File: src/rtl/step_motor_ramp_ctrl_if.sv
// rtl/step_motor_ramp_ctrl_if.sv - Avalon-MM control bus bundle for the step motor ramp controller
interface step_motor_ramp_ctrl_if;
   logic [2:0]  avs_ctrl_address;
   logic [31:0] avs_ctrl_writedata;
   logic [3:0]  avs_ctrl_byteenable;
   logic        avs_ctrl_write;
   logic        avs_ctrl_read;
   logic [31:0] avs_ctrl_readdata;
   logic        avs_ctrl_waitrequest;

   modport master (
      output avs_ctrl_address, avs_ctrl_writedata, avs_ctrl_byteenable,
      output avs_ctrl_write, avs_ctrl_read,
      input  avs_ctrl_readdata, avs_ctrl_waitrequest
   );

   modport slave (
      input  avs_ctrl_address, avs_ctrl_writedata, avs_ctrl_byteenable,
      input  avs_ctrl_write, avs_ctrl_read,
      output avs_ctrl_readdata, avs_ctrl_waitrequest
   );
endinterface

File: src/rtl/step_motor_ramp_ctrl.sv
// rtl/step_motor_ramp_ctrl.sv - step/dir pulse sequencer with trapezoidal period ramp
// Periods are in clock cycles; a smaller period means a faster step rate.
module step_motor_ramp_ctrl #(
   parameter int PULSE_W  = 4,
   parameter int PERIOD_W = 32
) (
   input  logic                   csi_MCLK_clk,
   input  logic                   rsi_MRST_reset,
   step_motor_ramp_ctrl_if.slave  avs,
   output logic                   step_out,
   output logic                   dir_out,
   output logic                   busy,
   output logic                   irq
);
   typedef enum logic [1:0] {
      S_IDLE   = 2'd0,
      S_ACCEL  = 2'd1,
      S_CRUISE = 2'd2,
      S_DECEL  = 2'd3
   } state_t;

   typedef logic [PERIOD_W-1:0] per_t;

   localparam per_t FLOOR = per_t'(PULSE_W + 1);
   localparam per_t PW    = per_t'(PULSE_W);
   localparam per_t ONE   = per_t'(1);

   state_t      state_q, state_d;
   per_t        steps_q, steps_d;
   per_t        start_period_q, start_period_d;
   per_t        min_period_q, min_period_d;
   per_t        accel_q, accel_d;
   per_t        period_q, period_d;
   per_t        cyc_q, cyc_d;
   per_t        pos_q, pos_d;
   per_t        accel_cnt_q, accel_cnt_d;
   per_t        p0_q, p0_d;
   per_t        pmin_q, pmin_d;
   logic        irq_en_q, irq_en_d;
   logic        done_q, done_d;
   logic        dir_q, dir_d;
   logic        busy_q, busy_d;
   logic        step_q, step_d;
   logic [31:0] rdata_q, rdata_d;

   logic            wr_ctrl, start_cmd, abort_cmd;
   per_t            p0_w, pm_w, pmin_w, rem, per_inc, per_dec;
   logic [PERIOD_W:0] sum_w, diff_w;

   function automatic per_t be_merge(input per_t cur, input logic [31:0] wd, input logic [3:0] be);
      logic [31:0] v;
      v = 32'(cur);
      for (int i = 0; i < 4; i++) begin
         if (be[i]) v[8*i +: 8] = wd[8*i +: 8];
      end
      return per_t'(v);
   endfunction

   always_comb begin
      state_d        = state_q;
      steps_d        = steps_q;
      start_period_d = start_period_q;
      min_period_d   = min_period_q;
      accel_d        = accel_q;
      period_d       = period_q;
      cyc_d          = cyc_q;
      pos_d          = pos_q;
      accel_cnt_d    = accel_cnt_q;
      p0_d           = p0_q;
      pmin_d         = pmin_q;
      irq_en_d       = irq_en_q;
      done_d         = done_q;
      dir_d          = dir_q;
      busy_d         = busy_q;
      step_d         = step_q;
      rdata_d        = rdata_q;

      wr_ctrl   = avs.avs_ctrl_write && (avs.avs_ctrl_address == 3'd0);
      start_cmd = wr_ctrl && avs.avs_ctrl_writedata[0];
      abort_cmd = wr_ctrl && avs.avs_ctrl_writedata[2];

      p0_w   = (start_period_q < FLOOR) ? FLOOR : start_period_q;
      pm_w   = (min_period_q < FLOOR) ? FLOOR : min_period_q;
      pmin_w = (pm_w > p0_w) ? p0_w : pm_w;

      // Widened by one bit so neither ramp direction can wrap before saturating.
      sum_w   = {1'b0, period_q} + {1'b0, accel_q};
      diff_w  = {1'b0, period_q} - {1'b0, accel_q};
      per_inc = (sum_w > {1'b0, p0_q}) ? p0_q : sum_w[PERIOD_W-1:0];
      per_dec = (diff_w[PERIOD_W] || (diff_w[PERIOD_W-1:0] < pmin_q)) ? pmin_q : diff_w[PERIOD_W-1:0];
      rem     = steps_q - pos_q;

      if (wr_ctrl) irq_en_d = avs.avs_ctrl_writedata[3];
      if (avs.avs_ctrl_write && (avs.avs_ctrl_address == 3'd5) && avs.avs_ctrl_writedata[1])
         done_d = 1'b0;

      if (avs.avs_ctrl_write && !busy_q) begin
         case (avs.avs_ctrl_address)
            3'd1: steps_d        = be_merge(steps_q, avs.avs_ctrl_writedata, avs.avs_ctrl_byteenable);
            3'd2: start_period_d = be_merge(start_period_q, avs.avs_ctrl_writedata, avs.avs_ctrl_byteenable);
            3'd3: min_period_d   = be_merge(min_period_q, avs.avs_ctrl_writedata, avs.avs_ctrl_byteenable);
            3'd4: accel_d        = be_merge(accel_q, avs.avs_ctrl_writedata, avs.avs_ctrl_byteenable);
            default: ;
         endcase
      end

      if (avs.avs_ctrl_read) begin
         case (avs.avs_ctrl_address)
            3'd0: rdata_d = {28'd0, irq_en_q, 3'd0};
            3'd1: rdata_d = 32'(steps_q);
            3'd2: rdata_d = 32'(start_period_q);
            3'd3: rdata_d = 32'(min_period_q);
            3'd4: rdata_d = 32'(accel_q);
            3'd5: rdata_d = {28'd0, state_q, done_q, busy_q};
            3'd6: rdata_d = 32'(pos_q);
            default: rdata_d = 32'd0;
         endcase
      end

      if (abort_cmd) begin
         state_d = S_IDLE;
         busy_d  = 1'b0;
         step_d  = 1'b0;
         done_d  = 1'b1;
      end else if (state_q == S_IDLE) begin
         if (start_cmd) begin
            if (steps_q == '0) begin
               done_d = 1'b1;
               pos_d  = '0;
            end else begin
               state_d     = S_ACCEL;
               p0_d        = p0_w;
               pmin_d      = pmin_w;
               period_d    = p0_w;
               cyc_d       = '0;
               pos_d       = ONE;
               accel_cnt_d = '0;
               dir_d       = avs.avs_ctrl_writedata[1];
               busy_d      = 1'b1;
               step_d      = 1'b1;
            end
         end
      end else if (cyc_q == period_q - ONE) begin
         if (rem == '0) begin
            state_d = S_IDLE;
            busy_d  = 1'b0;
            done_d  = 1'b1;
            step_d  = 1'b0;
         end else begin
            pos_d  = pos_q + ONE;
            cyc_d  = '0;
            step_d = 1'b1;
            // Deceleration begins once the remaining steps match the steps spent accelerating.
            case (state_q)
               S_ACCEL: begin
                  if (rem <= accel_cnt_q) begin
                     state_d  = S_DECEL;
                     period_d = per_inc;
                  end else begin
                     period_d    = per_dec;
                     accel_cnt_d = accel_cnt_q + ONE;
                     if (per_dec == pmin_q) state_d = S_CRUISE;
                  end
               end
               S_CRUISE: begin
                  if (rem <= accel_cnt_q) begin
                     state_d  = S_DECEL;
                     period_d = per_inc;
                  end
               end
               default: period_d = per_inc;
            endcase
         end
      end else begin
         cyc_d  = cyc_q + ONE;
         step_d = ((cyc_q + ONE) < PW);
      end
   end

   always_ff @(posedge csi_MCLK_clk or posedge rsi_MRST_reset) begin
      if (rsi_MRST_reset) begin
         state_q        <= S_IDLE;
         steps_q        <= '0;
         start_period_q <= '0;
         min_period_q   <= '0;
         accel_q        <= '0;
         period_q       <= '0;
         cyc_q          <= '0;
         pos_q          <= '0;
         accel_cnt_q    <= '0;
         p0_q           <= '0;
         pmin_q         <= '0;
         irq_en_q       <= 1'b0;
         done_q         <= 1'b0;
         dir_q          <= 1'b0;
         busy_q         <= 1'b0;
         step_q         <= 1'b0;
         rdata_q        <= '0;
      end else begin
         state_q        <= state_d;
         steps_q        <= steps_d;
         start_period_q <= start_period_d;
         min_period_q   <= min_period_d;
         accel_q        <= accel_d;
         period_q       <= period_d;
         cyc_q          <= cyc_d;
         pos_q          <= pos_d;
         accel_cnt_q    <= accel_cnt_d;
         p0_q           <= p0_d;
         pmin_q         <= pmin_d;
         irq_en_q       <= irq_en_d;
         done_q         <= done_d;
         dir_q          <= dir_d;
         busy_q         <= busy_d;
         step_q         <= step_d;
         rdata_q        <= rdata_d;
      end
   end

   assign step_out                 = step_q;
   assign dir_out                  = dir_q;
   assign busy                     = busy_q;
   assign irq                      = done_q & irq_en_q;
   assign avs.avs_ctrl_readdata    = rdata_q;
   assign avs.avs_ctrl_waitrequest = 1'b0;
endmodule

File: src/flat_wrapper.sv
// flat-port wrapper written by rule: the top's interface ports become plain ports
module step_motor_ramp_ctrl_flat 
#(
   parameter int PULSE_W  = 4,
   parameter int PERIOD_W = 32
)
  (csi_MCLK_clk, rsi_MRST_reset, step_out, dir_out, busy, irq, avs_avs_ctrl_address, avs_avs_ctrl_writedata, avs_avs_ctrl_byteenable, avs_avs_ctrl_write, avs_avs_ctrl_read, avs_avs_ctrl_readdata, avs_avs_ctrl_waitrequest);
  step_motor_ramp_ctrl_if avs_i ();
  input  logic csi_MCLK_clk;
  input  logic rsi_MRST_reset;
  output logic step_out;
  output logic dir_out;
  output logic busy;
  output logic irq;
  input wire logic [$bits(avs_i.avs_ctrl_address)-1:0] avs_avs_ctrl_address;
  input wire logic [$bits(avs_i.avs_ctrl_writedata)-1:0] avs_avs_ctrl_writedata;
  input wire logic [$bits(avs_i.avs_ctrl_byteenable)-1:0] avs_avs_ctrl_byteenable;
  input wire logic [$bits(avs_i.avs_ctrl_write)-1:0] avs_avs_ctrl_write;
  input wire logic [$bits(avs_i.avs_ctrl_read)-1:0] avs_avs_ctrl_read;
  output wire logic [$bits(avs_i.avs_ctrl_readdata)-1:0] avs_avs_ctrl_readdata;
  output wire logic [$bits(avs_i.avs_ctrl_waitrequest)-1:0] avs_avs_ctrl_waitrequest;
  assign avs_i.avs_ctrl_address = avs_avs_ctrl_address;
  assign avs_i.avs_ctrl_writedata = avs_avs_ctrl_writedata;
  assign avs_i.avs_ctrl_byteenable = avs_avs_ctrl_byteenable;
  assign avs_i.avs_ctrl_write = avs_avs_ctrl_write;
  assign avs_i.avs_ctrl_read = avs_avs_ctrl_read;
  assign avs_avs_ctrl_readdata = avs_i.avs_ctrl_readdata;
  assign avs_avs_ctrl_waitrequest = avs_i.avs_ctrl_waitrequest;
  step_motor_ramp_ctrl #(.PULSE_W(PULSE_W), .PERIOD_W(PERIOD_W)) u_core (.csi_MCLK_clk(csi_MCLK_clk), .rsi_MRST_reset(rsi_MRST_reset), .avs(avs_i), .step_out(step_out), .dir_out(dir_out), .busy(busy), .irq(irq));
endmodule
File: config.mk
export PLATFORM = ihp-sg13g2
export DESIGN_NAME = step_motor_ramp_ctrl_flat
export DESIGN_NICKNAME = d
export VERILOG_FILES = /design/src/rtl/step_motor_ramp_ctrl_if.sv /design/src/rtl/step_motor_ramp_ctrl.sv /design/src/flat_wrapper.sv
export SDC_FILE = /design/constraint.sdc
export NUM_CORES = 1
export LEC_CHECK = 0
export ABC_AREA = 0
export BUFFER_PORTS_ARGS = -buffer_cell sg13g2_buf_2
export CORE_MARGIN = 20
export CORE_UTILIZATION = 53
export DETAILED_ROUTE_END_ITERATION = 12
export PLACE_DENSITY = 0.71
export SYNTH_ARGS = -nofsm -noshare
export SYNTH_HDL_FRONTEND = slang
export SYNTH_SLANG_ARGS = --single-unit
File: constraint.sdc
create_clock -name csi_MCLK_clk -period 17.2 [get_ports csi_MCLK_clk]
set_input_delay 2.58 -clock csi_MCLK_clk [delete_from_list [all_inputs] [get_ports csi_MCLK_clk]]
set_output_delay 2.58 -clock csi_MCLK_clk [all_outputs]
set_load 0.02 [all_outputs]
**Word level (Yosys, flattened, before mapping)**

Index checks and enable logic that the tools add are counted.

- Bits in registers: 359
- Input port bits: 43
- Word-level logic and storage cells: 163
- Output and inout bits: 37

- $lt $le $gt $ge: 7
- Muxes and demuxes: 56
- Bitwise operators: 3
- Reduce and logical (&&, ||, !) cells: 41
- Add/sub/neg operators: 7
- Equal/unequal tests: 20

Operator list:

| kind | count |
|---|---|
| 32-bit 2-to-1 mux | 26 |
| 32-bit one-hot mux with 7 select lines | 1 |
| 32-bit by 1-bit adder with 32-bit output, second input constant | 3 |
| 32-bit by 3-bit less-than comparator with 1-bit output, second input constant | 3 |
| 32-bit == test | 2 |
| 32-bit zero test | 2 |
| 32-bit one-hot mux with 2 select lines | 1 |
| 3-bit AND reduction | 16 |
| 32-bit by 32-bit adder with 33-bit output | 1 |
| 33-bit by 32-bit > comparator with 1-bit output | 1 |
| 32-bit by 32-bit subtractor with 33-bit output | 1 |
| 32-bit > comparator | 1 |
| 32-bit <= comparator | 1 |
| 32-bit less-than comparator | 1 |
| 32-bit by 1-bit subtractor with 32-bit output, second input constant | 1 |
| 32-bit subtractor | 1 |
| 1-bit 2-to-1 mux | 18 |
| 2-bit 2-to-1 mux | 9 |
| 4-bit AND reduction | 4 |
| 6-bit AND reduction | 2 |
| 3-bit == test, second input constant | 3 |
| 7-bit AND reduction | 1 |
| 3-bit by 2-bit == test with 1-bit output, second input constant | 2 |
| 1-bit logical AND | 6 |
| 20 further kinds | 27 |

**Depth between registers and ports, before layout**

Gate-level depths: netlist of run 1.

- Depth in word-level cells: 12
- Gate-level depth with buffers: 32
- Mapped depth without buffers: 19

**Worst setup path after synthesis of run 1**

No wires, ideal clock.

- Kind: input-to-reg
- Start: in avs_avs_ctrl_address[1]
- End: reg u_core.pos_q[25]
- Cell stages on the path: 16
- Library setup time: 0.124 ns
- Data required time: 17.076 ns
- Arrival time: 4.622 ns
- Slack: 12.454 ns
- Path buffers: 5
- Cells stage by stage: buf_1 > nor4_1 > nand2_1 > a21oi_1 > nand3_1 > buf_1 > nor2_1 > and4_1 > buf_2 > and4_1 > buf_2 > nand4_1 > buf_2 > nor3_1 > xnor2_1 > nor2_1

- Longest elaborated chain between the ends: 5
- Elaborated cells between the ends (all ways): 7
- Classes of those cells: eq/ne: 1; bitwise: 1; reduce/logical: 5

Ends and longest elaborated chain:

| what | RTL line | text |
|---|---|---|
| start: declaration | flat_wrapper.sv:15 | `input wire logic [$bits(avs_i.avs_ctrl_address)-1:0] avs_avs_ctrl_address;` |
| 3-bit zero test * | step_motor_ramp_ctrl.sv:78 | `wr_ctrl = avs.avs_ctrl_write && (avs.avs_ctrl_address == 3'd0);` |
| 1-bit logical AND * | step_motor_ramp_ctrl.sv:78 |  |
| 1-bit logical AND, on equally long branches | step_motor_ramp_ctrl.sv:79, step_motor_ramp_ctrl.sv:80 |  |
| 2-bit by 1-bit inequality test with 1-bit output (no line) or 1-bit NOT (tied branches) | -- |  |
| 4-bit AND reduction (no line) * | -- |  |
| end signal: assignment | step_motor_ramp_ctrl.sv:207 | `pos_q <= pos_d;` |
| end: declaration | step_motor_ramp_ctrl.sv:35 | `per_t pos_q, pos_d;` |

Mark *: on every way between the ends. The rest lies on a longest branch, timed or not.
A chain may end at the register's enable or synchronous reset.

**Worst setup path after layout of run 1**

- Start: in avs_avs_ctrl_address[0]
- End: reg u_core.pmin_q[21]

- Longest elaborated chain between the ends: 5
- Elaborated cells between the ends (all ways): 6
- Classes of those cells: bitwise: 1; reduce/logical: 5

Ends and longest elaborated chain:

| what | RTL line | text |
|---|---|---|
| 3-bit zero test * | step_motor_ramp_ctrl.sv:78 |  |
| 1-bit logical AND * | step_motor_ramp_ctrl.sv:78 |  |
| 1-bit logical AND | step_motor_ramp_ctrl.sv:80 | `abort_cmd = wr_ctrl && avs.avs_ctrl_writedata[2];` |
| 1-bit NOT (no line) | -- |  |
| 4-bit AND reduction (no line) * | -- |  |
| end signal: assignment | step_motor_ramp_ctrl.sv:210 | `pmin_q <= pmin_d;` |
| end: declaration | step_motor_ramp_ctrl.sv:38 | `per_t pmin_q, pmin_d;` |

Marked as above.

==> results.sh, run 1 <==
export IMPL_dp_cells=4052
export IMPL_drive_above_1_share_pct=3.94
export IMPL_status="completed"
export IMPL_cts_buffers=54
export IMPL_final_common_cell="nand2_1"
export IMPL_grt_max_degree=9
export IMPL_num_tap_cells=0
export IMPL_rows=85
export IMPL_p_sw_mw=1.71
export IMPL_wl_metal4_um=12400
export IMPL_die_x_um=368
export IMPL_grt_setup_unrepaired="false"
export IMPL_postCtsHoldBufs=0
export IMPL_busiest_layer="Metal2"
export IMPL_n_fill_cell=5998
export IMPL_syn_mean_instance_area_sq_um=13.2
export IMPL_syn2layout_area_growth_pct=-0.437
export IMPL_use_metal3_pct=19.2
export IMPL_die_height_um=368
export IMPL_dr_pass1_iters=5
export IMPL_power_density_nw_per_um2=76.6
export IMPL_first_iter_violations=2441
export IMPL_grt_pass1_vias=27700
export IMPL_grt_pass1_wl_um=202000
export IMPL_critPathSlowestCell="nor4_1"
export IMPL_cpMostUsedCell="buf_1"
export IMPL_grt_overflow=0
export IMPL_die_area_sq_um=135000
export IMPL_worst_pin_slew_ns=0.901
export IMPL_synth_top_cell_area_share_pct=30.9
export IMPL_drt_total_wl_um=137000
export IMPL_p_clk_share_pct=17.2
export IMPL_drc=0
export IMPL_clockRootBuffer="buf_16"
export IMPL_seq_area_sq_um=17600
export IMPL_stdcell_count=4110
export IMPL_hold_class="flip-flop to flip-flop"
export IMPL_synthCells=4320
export IMPL_synth_distinct_cells=39
export IMPL_setup_tns_ns=0
export IMPL_seqPwrFrac_pct=36.4
export IMPL_use_metal2_pct=31.6
export IMPL_metal3_length_um=58300
export IMPL_clk_pin_slew_ns=0.03
export IMPL_relSlewSlack_pct=64.1
export IMPL_max_stage_delay_ns=0.57
export IMPL_htreeDepth=3
export IMPL_grtUsageTotal_pct=12.7
export IMPL_swShare_pct=39.4
export IMPL_max_freq_mhz=190
export IMPL_rrSetupSlack_ns=11.99
export IMPL_crit_required_ns=17.37
export IMPL_critPathMaxFanout=8
export IMPL_syn_area_sq_um=56900
export IMPL_ys_ff_latch=359
export IMPL_ys_warn_count=1
export IMPL_endpoint_kind="flip-flop"
export IMPL_final_nets=4151
export IMPL_cp_start_kind="input pin"
export IMPL_hpwl_um=112000
export IMPL_design_area_sq_um=56700
export IMPL_core_area_sq_um=105000
export IMPL_vias=30000
export IMPL_syn_num_nets=4363
export IMPL_layout_common_cells="nand2_1 (387), o21ai_1 (379), nor2_1 (371)"
export IMPL_cts_num_sinks=359
export IMPL_viasPerCell=7.31
export IMPL_setup_viol=0
export IMPL_antenna_found_initial=0
export IMPL_portBuffers=78
export IMPL_path_class="input pin to flip-flop"
export IMPL_metal4_usage_pct=1.21
export IMPL_skew_ns=0.0131
export IMPL_crit_arrival_ns=5.44
export IMPL_cts_resized=0
export IMPL_placed_area_sq_um=54100
export IMPL_ir_worst_vdd_uv=2440
export IMPL_synth_largest_area_cell="dfrbpq_1"
export IMPL_post_route_period_util_pct=30.6
export IMPL_multi_input_area_sq_um=32700
export IMPL_ios=80
export IMPL_cp_cell_sequence="buf_2, nor4_1, nand2_1, nor3_1, and2_1, buf_1, buf_1, buf_1, buf_1, buf_1, mux2_1"
export IMPL_synth_area_top_cells="dfrbpq_1 (31%), mux2_1 (7.1%), o21ai_1 (6.0%)"
export IMPL_synth_seq_area_share_pct=30.9
export IMPL_ant_nets=0
export IMPL_clock_latency_ns=0.29
export IMPL_diodes=0
export IMPL_finalHoldViolCount=0
export IMPL_gp_congestion=0.547
export IMPL_drv_fanout=0
export IMPL_tritoncts="done"
export IMPL_report_final_slew_viol_count=0
export IMPL_start_util_pct=54.1
export IMPL_clockBufferDepth=3
export IMPL_leakage_nw=3290
export IMPL_comb_power_share_pct=46.4
export IMPL_drt_metal2_wl_um=65800
export IMPL_drv_cap=0
export IMPL_postCtsSetupBuffers=0
export IMPL_post_route_min_period_ns=5.27
export IMPL_internal_power_mw=2.63
export IMPL_wire_per_inst_um=33.3
export IMPL_synth_ff_type="dfrbpq_1"
==> final timing paths <==
kind	start	endpoint	cells past startpoint
min reg2reg	u_core.avs.avs_ctrl_readdata[17]$_DFFE_PP0P_	u_core.avs.avs_ctrl_readdata[17]$_DFFE_PP0P_	2
max reg2reg	u_core.accel_q[0]$_DFFE_PP0P_	u_core.period_q[3]$_DFFE_PP0P_	23
min in group asynchronous	rsi_MRST_reset	u_core.accel_cnt_q[0]$_DFFE_PP0P_	2
max in group asynchronous	rsi_MRST_reset	u_core.cyc_q[10]$_DFFE_PP0P_	8
min	u_core.avs.avs_ctrl_readdata[17]$_DFFE_PP0P_	u_core.avs.avs_ctrl_readdata[17]$_DFFE_PP0P_	2
max	avs_avs_ctrl_address[0]	u_core.pmin_q[21]$_DFFE_PP0P_	11
==> cell families (layout without fill, tap and decap cells) <==
group	after synthesis	count (layout)	share of synthesized area [%]
other	1	1	0.0128
buffers and inverters	813	603	11.6
DFF	359	359	30.9
muxes	224	224	7.14
xor gates and xnor gates	263	263	6.71
and+or+nand+nor	1740	1740	27.0
AOI/OAI and AO/OA	920	920	16.6
==> synthesized netlist by cell type, types with 23 or more instances <==
cell type and n:
inv_1 179, nand3b_1 31, or2_1 67, xnor2_1 180, dfrbpq_1 359, buf_4 67, nor2_1 371, and4_1 23
nand2b_1 108, buf_1 455, mux2_1 224, nor4_1 80, a221oi_1 106, buf_2 90, nor3_1 133, a21o_1 79
nand4_1 82, o21ai_1 379, xor2_1 83, a21oi_1 245, and2_1 114, or3_1 32, nand2_1 387, and3_1 26
nand3_1 162, a22oi_1 103, nor2b_1 91
==> sequential cells by signal (all words and copies together), names as in the netlist, 32 cells and up <==
register and cells:
u_core.accel_cnt_q 32, u_core.accel_q 32, u_core.avs.avs_ctrl_readdata 32, u_core.cyc_q 32, u_core.min_period_q 32, u_core.p0_q 32, u_core.period_q 32, u_core.pmin_q 32
u_core.pos_q 32, u_core.start_period_q 32, u_core.steps_q 32
==> critical path, delay by kind of cell <==
family	cells	cell delay, ns
simple gates	4	1.41
mux	1	0.20
buf+inv	6	1.25
==> metal layers <==
metal / vias up / part of all wire [%]
Metal5: - / 0.15
Metal4: 23 / 9.1
Metal3: 1547 / 43
Metal2: 14000 / 48
Metal1: 14500 / -
==> layout make-up <==
cell class                      count  share of cell area, %
Multi-Input combinational cell   3147                   57.7
Timing Repair Buffer              365                   4.92
Sequential cell                   359                   31.0
Clock inverter                      1                0.00960
Tie cell                            1                 0.0128
Clock buffer                       57                   4.56
Inverter                          180                   1.73
==> power by group through the flow <==
| stage | clock, mW | sequential (mW) | combinational [mW] |
|---|---|---|---|
| after floorplan | 0 | 1.44 | 1.76 |
| after CTS | 0.743 | 1.58 | 1.97 |
| after global routing | 0.774 | 1.60 | 2.19 |
| after detailed placement | 0 | 1.59 | 1.96 |
| final | 0.747 | 1.58 | 2.01 |
| after global placement | 0 | 1.58 | 1.94 |
==> through the flow <==
stage	util (%)	hold WS [ns]	power (mW)	setup WS, ns
4_1_cts	53.9	0.295	4.29	12.07
6_report	53.9	0.294	4.34	11.93
3_3_place_gp	51.4	0.284	3.52	11.89
3_5_place_dp	51.4	0.288	3.55	11.81
5_1_grt	53.9	0.308	4.57	11.53
2_1_floorplan	-	0.282	3.20	8.37
(Power assumes the default switching activity.)
==> run 2, diff against run 1 <==
- PLACE_DENSITY: 0.71 -> 0.74
- clock period: 17.2 -> 4.35 ns (I/O delays scaled with it)
==> results.sh, run 2 (same netlist as run 1, synthesis figures left out) <==
export IMPL_drt_metal2_wl_um=66600
export IMPL_drt_total_wl_um=140000
export IMPL_die_height_um=368
export IMPL_grt_max_degree=9
export IMPL_clockRootBuffer="buf_16"
export IMPL_drc=0
export IMPL_cts_num_sinks=359
export IMPL_worst_r2r_cell_count=26
export IMPL_status="completed"
export IMPL_drv_cap=0
export IMPL_power_total_mw=17.5
export IMPL_ir_worst_vdd_uv=5600
export IMPL_max_freq_mhz=246
export IMPL_wire_per_inst_um=33.1
export IMPL_crit_required_ns=4.51
export IMPL_p_clk_share_pct=16.8
export IMPL_final_nets=4255
export IMPL_ios=80
export IMPL_num_tap_cells=0
export IMPL_crit_arrival_ns=4.22
export IMPL_placed_area_sq_um=54700
export IMPL_htreeDepth=3
export IMPL_endpoint_kind="flip-flop"
export IMPL_post_route_period_util_pct=93.4
export IMPL_grt_setup_unrepaired="false"
export IMPL_path_class="flip-flop to flip-flop"
export IMPL_comb_power_share_pct=47.6
export IMPL_r2r_end="u_core.period_q[18]$_DFFE_PP0P_"
export IMPL_pre_cts_ws_ns=-0.215
export IMPL_final_common_cell="nand2_1"
export IMPL_core_area_sq_um=105000
export IMPL_critPathMaxFanout=7
export IMPL_relSlewSlack_pct=68.1
export IMPL_post_route_min_period_ns=4.06
export IMPL_syn2layout_area_growth_pct=1.17
export IMPL_rrSetupSlack_ns=0.29
export IMPL_r2r_start="u_core.pos_q[0]$_DFFE_PP0P_"
export IMPL_diodes=0
export IMPL_cp_start_kind="flip-flop"
export IMPL_setup_ws_ns=0.288
export IMPL_die_x_um=368
export IMPL_vias=30700
export IMPL_clk_pin_slew_ns=0.03
export IMPL_rows=85
export IMPL_first_iter_violations=2688
export IMPL_wl_metal4_um=13800
export IMPL_cts_buffers=54
export IMPL_viasPerCell=7.28
export IMPL_swShare_pct=39.6
export IMPL_internal_power_mw=10.6
export IMPL_finalHoldViolCount=0
export IMPL_n_fill_cell=5989
export IMPL_seqPwrFrac_pct=35.6
export IMPL_ant_nets=0
export IMPL_report_final_slew_viol_count=0
export IMPL_worst_pin_slew_ns=0.801
export IMPL_postCtsHoldBufs=0
export IMPL_grt_pass1_vias=28000
export IMPL_die_area_sq_um=135000
export IMPL_drive_above_1_share_pct=4.84
export IMPL_grt_pass1_wl_um=206000
export IMPL_dr_pass1_iters=5
export IMPL_tritoncts="done"
export IMPL_gp_congestion=0.542
export IMPL_portBuffers=78
export IMPL_clock_latency_ns=0.29
export IMPL_drv_fanout=0
export IMPL_skew_ns=0.0114
export IMPL_leakage_nw=3250
export IMPL_metal3_length_um=59000
export IMPL_cp_startpoint="u_core.pos_q[0]$_DFFE_PP0P_"
export IMPL_layout_common_cells="nand2_1 (386), o21ai_1 (379), nor2_1 (367)"
export IMPL_grtUsageTotal_pct=12.9
export IMPL_hpwl_um=113000
export IMPL_start_util_pct=54.1
export IMPL_hold_class="flip-flop to flip-flop"
export IMPL_power_density_nw_per_um2=304
export IMPL_antenna_found_initial=0
export IMPL_design_area_sq_um=57600
export IMPL_grt_overflow=0
export IMPL_setup_viol=0
export IMPL_setup_tns_ns=0
export IMPL_p_sw_mw=6.93
export IMPL_clockBufferDepth=3
export IMPL_endpoint="u_core.period_q[18]$_DFFE_PP0P_"
run 2: changes by cell type in the layout (fill, tap and decap cells not counted), sizes merged:
cell,before,now
buf,422,526
run 2: per-layer routing:
metal / vias to the layer above / GRT usage (%) / part of all wire [%]
Metal1: 14700 / - / -
Metal2: 14300 / 32.3 / 48
Metal3: 1667 / 19.3 / 42
Metal4: 24 / 1.38 / 9.9
Metal5: - / 0 / 0.082
run 2: how the worst min path moves through the flow:
stage                                            startpoint                                      endpoint  slack, ns  depth (start not counted)
4_1_cts        u_core.avs.avs_ctrl_readdata[11]$_DFFE_PP0P_  u_core.avs.avs_ctrl_readdata[11]$_DFFE_PP0P_       0.30                          2
2_1_floorplan                  u_core.pmin_q[3]$_DFFE_PP0P_                  u_core.pmin_q[3]$_DFFE_PP0P_       0.28                          2
3_3_place_gp   u_core.avs.avs_ctrl_readdata[19]$_DFFE_PP0P_  u_core.avs.avs_ctrl_readdata[19]$_DFFE_PP0P_       0.28                          2
3_5_place_dp   u_core.avs.avs_ctrl_readdata[24]$_DFFE_PP0P_  u_core.avs.avs_ctrl_readdata[24]$_DFFE_PP0P_       0.29                          2
5_1_grt        u_core.avs.avs_ctrl_readdata[19]$_DFFE_PP0P_  u_core.avs.avs_ctrl_readdata[19]$_DFFE_PP0P_       0.32                          2
6_report       u_core.avs.avs_ctrl_readdata[15]$_DFFE_PP0P_  u_core.avs.avs_ctrl_readdata[15]$_DFFE_PP0P_       0.30                          2
run 2: final cells by class:
cell class | instances | area [sq um] | share of cell area, %
clock buffers | 57 | 2590 | 4.49
clock inverters | 1 | 5.44 | 0.00945
inverters | 180 | 983 | 1.71
multi-input cells | 3147 | 32800 | 56.9
flip-flops and latches | 359 | 17600 | 30.5
tie cells | 1 | 7.26 | 0.0126
repair buffers | 469 | 3650 | 6.35
run 2: through the flow:
step                hold slack [ns]  instances  utilization, %
floorplan                     0.282       4320               -
global placement              0.283       4122            52.0
finish                        0.297       4214            54.8
detailed placement            0.287       4122            52.0
CTS                           0.296       4184            54.5
global route                  0.317       4214            54.8
run 2: power by group through the flow:
stage / combinational, mW / clock (mW) / sequential (mW)
floorplan: 6.95 / 0 / 5.64
global placement: 7.85 / 0 / 6.23
detailed placement: 7.96 / 0 / 6.25
CTS: 8.02 / 2.94 / 6.22
global route: 9.04 / 3.06 / 6.32
finish: 8.34 / 2.95 / 6.24
run 2: worst max-delay path, stage by stage (launching register included):
cell      delay, ns
dfrbpq_1       0.23
nor2b_2        0.16
a21o_2         0.14
a221oi_1       0.09
a21o_2         0.18
a221oi_1       0.16
buf_2          0.14
or3_1          0.12
a21oi_2        0.10
a221oi_1       0.18
buf_2          0.14
buf_1          0.09
mux2_1         0.18
or2_1          0.14
nand3b_1       0.12
nand3_1        0.06
a21oi_1        0.13
nor4_2         0.41
nand2b_1       0.18
o21ai_1        0.08
buf_4          0.10
buf_1          0.12
buf_1          0.15
buf_1          0.13
a21oi_1        0.14
nand4_1        0.16
a21oi_1        0.10
run 2: repair_timing:
action / CTS / global route
endpoints found under the setup margin: 24 / 52
gates resized for setup: 0 / 20
pin swaps: 2 / 18
setup buffers: 4 / 30
==> run 3, diff against run 2 <==
- BUFFER_PORTS_ARGS: -buffer_cell sg13g2_buf_2 -> not set
- CELL_PAD_IN_SITES_DETAIL_PLACEMENT: not set -> 0
- CELL_PAD_IN_SITES_GLOBAL_PLACEMENT: not set -> 1
- CORE_UTILIZATION: 53 -> 46
- DONT_BUFFER_PORTS: not set -> 1
- PLACE_DENSITY: 0.74 -> 0.8
==> results.sh, run 3 (same netlist as run 1, synthesis figures left out) <==
export IMPL_ios=80
export IMPL_syn2layout_area_growth_pct=-0.124
export IMPL_max_freq_mhz=243
export IMPL_stdcell_count=4130
export IMPL_drc=0
export IMPL_drive_above_1_share_pct=3.12
export IMPL_path_class="flip-flop to flip-flop"
export IMPL_setup_ws_ns=0.242
export IMPL_crit_arrival_ns=4.28
export IMPL_drv_fanout=0
export IMPL_swShare_pct=39.6
export IMPL_diodes=0
export IMPL_seq_area_sq_um=17600
export IMPL_leakage_nw=4320
export IMPL_worst_r2r_cell_count=24
export IMPL_multi_input_area_sq_um=32700
export IMPL_tritoncts="done"
export IMPL_p_sw_mw=6.96
export IMPL_clk_pin_slew_ns=0.03
export IMPL_die_x_um=392
export IMPL_endpoint_kind="flip-flop"
export IMPL_drt_total_wl_um=145000
export IMPL_crit_required_ns=4.52
export IMPL_start_util_pct=46.6
export IMPL_rows=92
export IMPL_relSlewSlack_pct=69.4
export IMPL_hold_class="flip-flop to flip-flop"
export IMPL_layout_common_cells="nand2_1 (387), o21ai_1 (379), nor2_1 (370)"
export IMPL_dp_cells=4045
export IMPL_first_iter_violations=2371
export IMPL_die_height_um=392
export IMPL_grtUsageTotal_pct=11.9
export IMPL_htreeDepth=3
export IMPL_clock_latency_ns=0.29
export IMPL_worst_pin_slew_ns=0.767
export IMPL_finalHoldViolCount=0
export IMPL_status="completed"
export IMPL_grt_pass1_vias=28100
export IMPL_post_route_period_util_pct=94.4
export IMPL_gp_congestion=0.523
export IMPL_drv_cap=0
export IMPL_dr_pass1_iters=5
export IMPL_ant_nets=0
export IMPL_n_fill_cell=7453
export IMPL_hpwl_um=118000
export IMPL_grt_max_degree=57
export IMPL_antenna_found_initial=0
export IMPL_grt_overflow=0
export IMPL_vias=30200
export IMPL_report_final_slew_viol_count=0
export IMPL_cts_num_sinks=359
export IMPL_fin_util_pct=46.5
export IMPL_placed_area_sq_um=54000
export IMPL_p_clk_share_pct=16.9
export IMPL_pre_cts_ws_ns=-0.0906
export IMPL_internal_power_mw=10.6
export IMPL_postCtsHoldBufs=0
export IMPL_core_area_sq_um=122000
export IMPL_design_area_sq_um=56900
export IMPL_comb_power_share_pct=47.4
export IMPL_wire_per_inst_um=35.1
export IMPL_clockBufferDepth=3
export IMPL_power_density_nw_per_um2=309
export IMPL_num_tap_cells=0
export IMPL_portBuffers=0
export IMPL_skew_ns=0.0108
export IMPL_critPathMaxFanout=8
export IMPL_ir_worst_vdd_uv=8840
export IMPL_cp_start_kind="flip-flop"
export IMPL_power_total_mw=17.6
export IMPL_viasPerCell=7.31
export IMPL_final_nets=4171
export IMPL_grt_pass1_wl_um=212000
export IMPL_seqPwrFrac_pct=35.7
export IMPL_clockRootBuffer="buf_16"
export IMPL_cts_buffers=54
export IMPL_post_route_min_period_ns=4.11
export IMPL_hold_depth=1
export IMPL_setup_viol=0
export IMPL_die_area_sq_um=153000
export IMPL_final_common_cell="nand2_1"
-- run 3: final timing paths --
path                                                startpoint                                  end  slack (ns)
worst min register to register  u_core.steps_q[28]$_DFFE_PP0P_       u_core.steps_q[28]$_DFFE_PP0P_        0.32
worst max-delay path            u_core.period_q[3]$_DFFE_PP0P_      u_core.period_q[13]$_DFFE_PP0P_        0.24
worst min-delay path            u_core.steps_q[28]$_DFFE_PP0P_       u_core.steps_q[28]$_DFFE_PP0P_        0.32
min in group asynchronous                       rsi_MRST_reset    u_core.accel_cnt_q[4]$_DFFE_PP0P_        0.74
worst max register to register  u_core.period_q[3]$_DFFE_PP0P_      u_core.period_q[13]$_DFFE_PP0P_        0.24
max in group asynchronous                       rsi_MRST_reset  u_core.min_period_q[21]$_DFFE_PP0P_        2.59
-- run 3: power by group through the flow --
stage,clock [mW],sequential (mW),combinational (mW)
after floorplan,0,5.64,6.95
after global placement,0,6.29,8.01
after detailed placement,0,6.30,8.05
after CTS,2.96,6.27,8.10
after global routing,3.09,6.37,9.04
final,2.97,6.28,8.32
-- run 3: metrics by stage --
step	hold WS, ns	TNS (ns)
2_1_floorplan	0.282	0
3_3_place_gp	0.300	-0.0108
3_5_place_dp	0.302	-0.445
4_1_cts	0.315	0
5_1_grt	0.329	-0.0845
6_report	0.316	0
-- run 3: worst max-delay path: stages (launching register included) --
cell and delay, ns:
dfrbpq_1 0.27, inv_1 0.14, a22oi_1 0.15, a221oi_1 0.16, nor4_2 0.22, a221oi_1 0.12
or3_1 0.30, a21oi_2 0.15, buf_1 0.13, a221oi_1 0.12, or4_1 0.25, buf_1 0.15
nand3_1 0.10, a21oi_1 0.11, nor4_1 0.18, buf_1 0.12, nand4_1 0.16, a221oi_1 0.20
nor4_2 0.12, a21oi_2 0.14, buf_8 0.13, buf_4 0.12, mux2_1 0.17, a221oi_1 0.13
a21o_1 0.13
-- run 3: final cells by class --
cell class	instances	area share [%]
clock buffers	57	4.55
inverters	180	1.73
tie cells	1	0.0128
repair buffers	385	5.16
clock inverters	1	0.00957
flip-flops and latches	359	30.9
multi-input cells	3147	57.6
-- run 3: routing by layer --
layer | global-route usage (%) | wire (um) | vias to the layer above | part of all wire, %
Metal4 | 0.798 | 11500 | 20 | 7.9
Metal2 | 30.0 | 71800 | 14300 | 50
Metal5 | 0 | 120 | - | 0.083
Metal3 | 18.0 | 61600 | 1295 | 42
Metal1 | - | - | 14500 | -
-- run 3: timing repair --
item,in CTS,in global routing
setup endpoints to repair,19,68
pin swaps,3,16
endpoints found under the hold margin,0,0
gates resized for setup,2,13
setup buffers,3,24
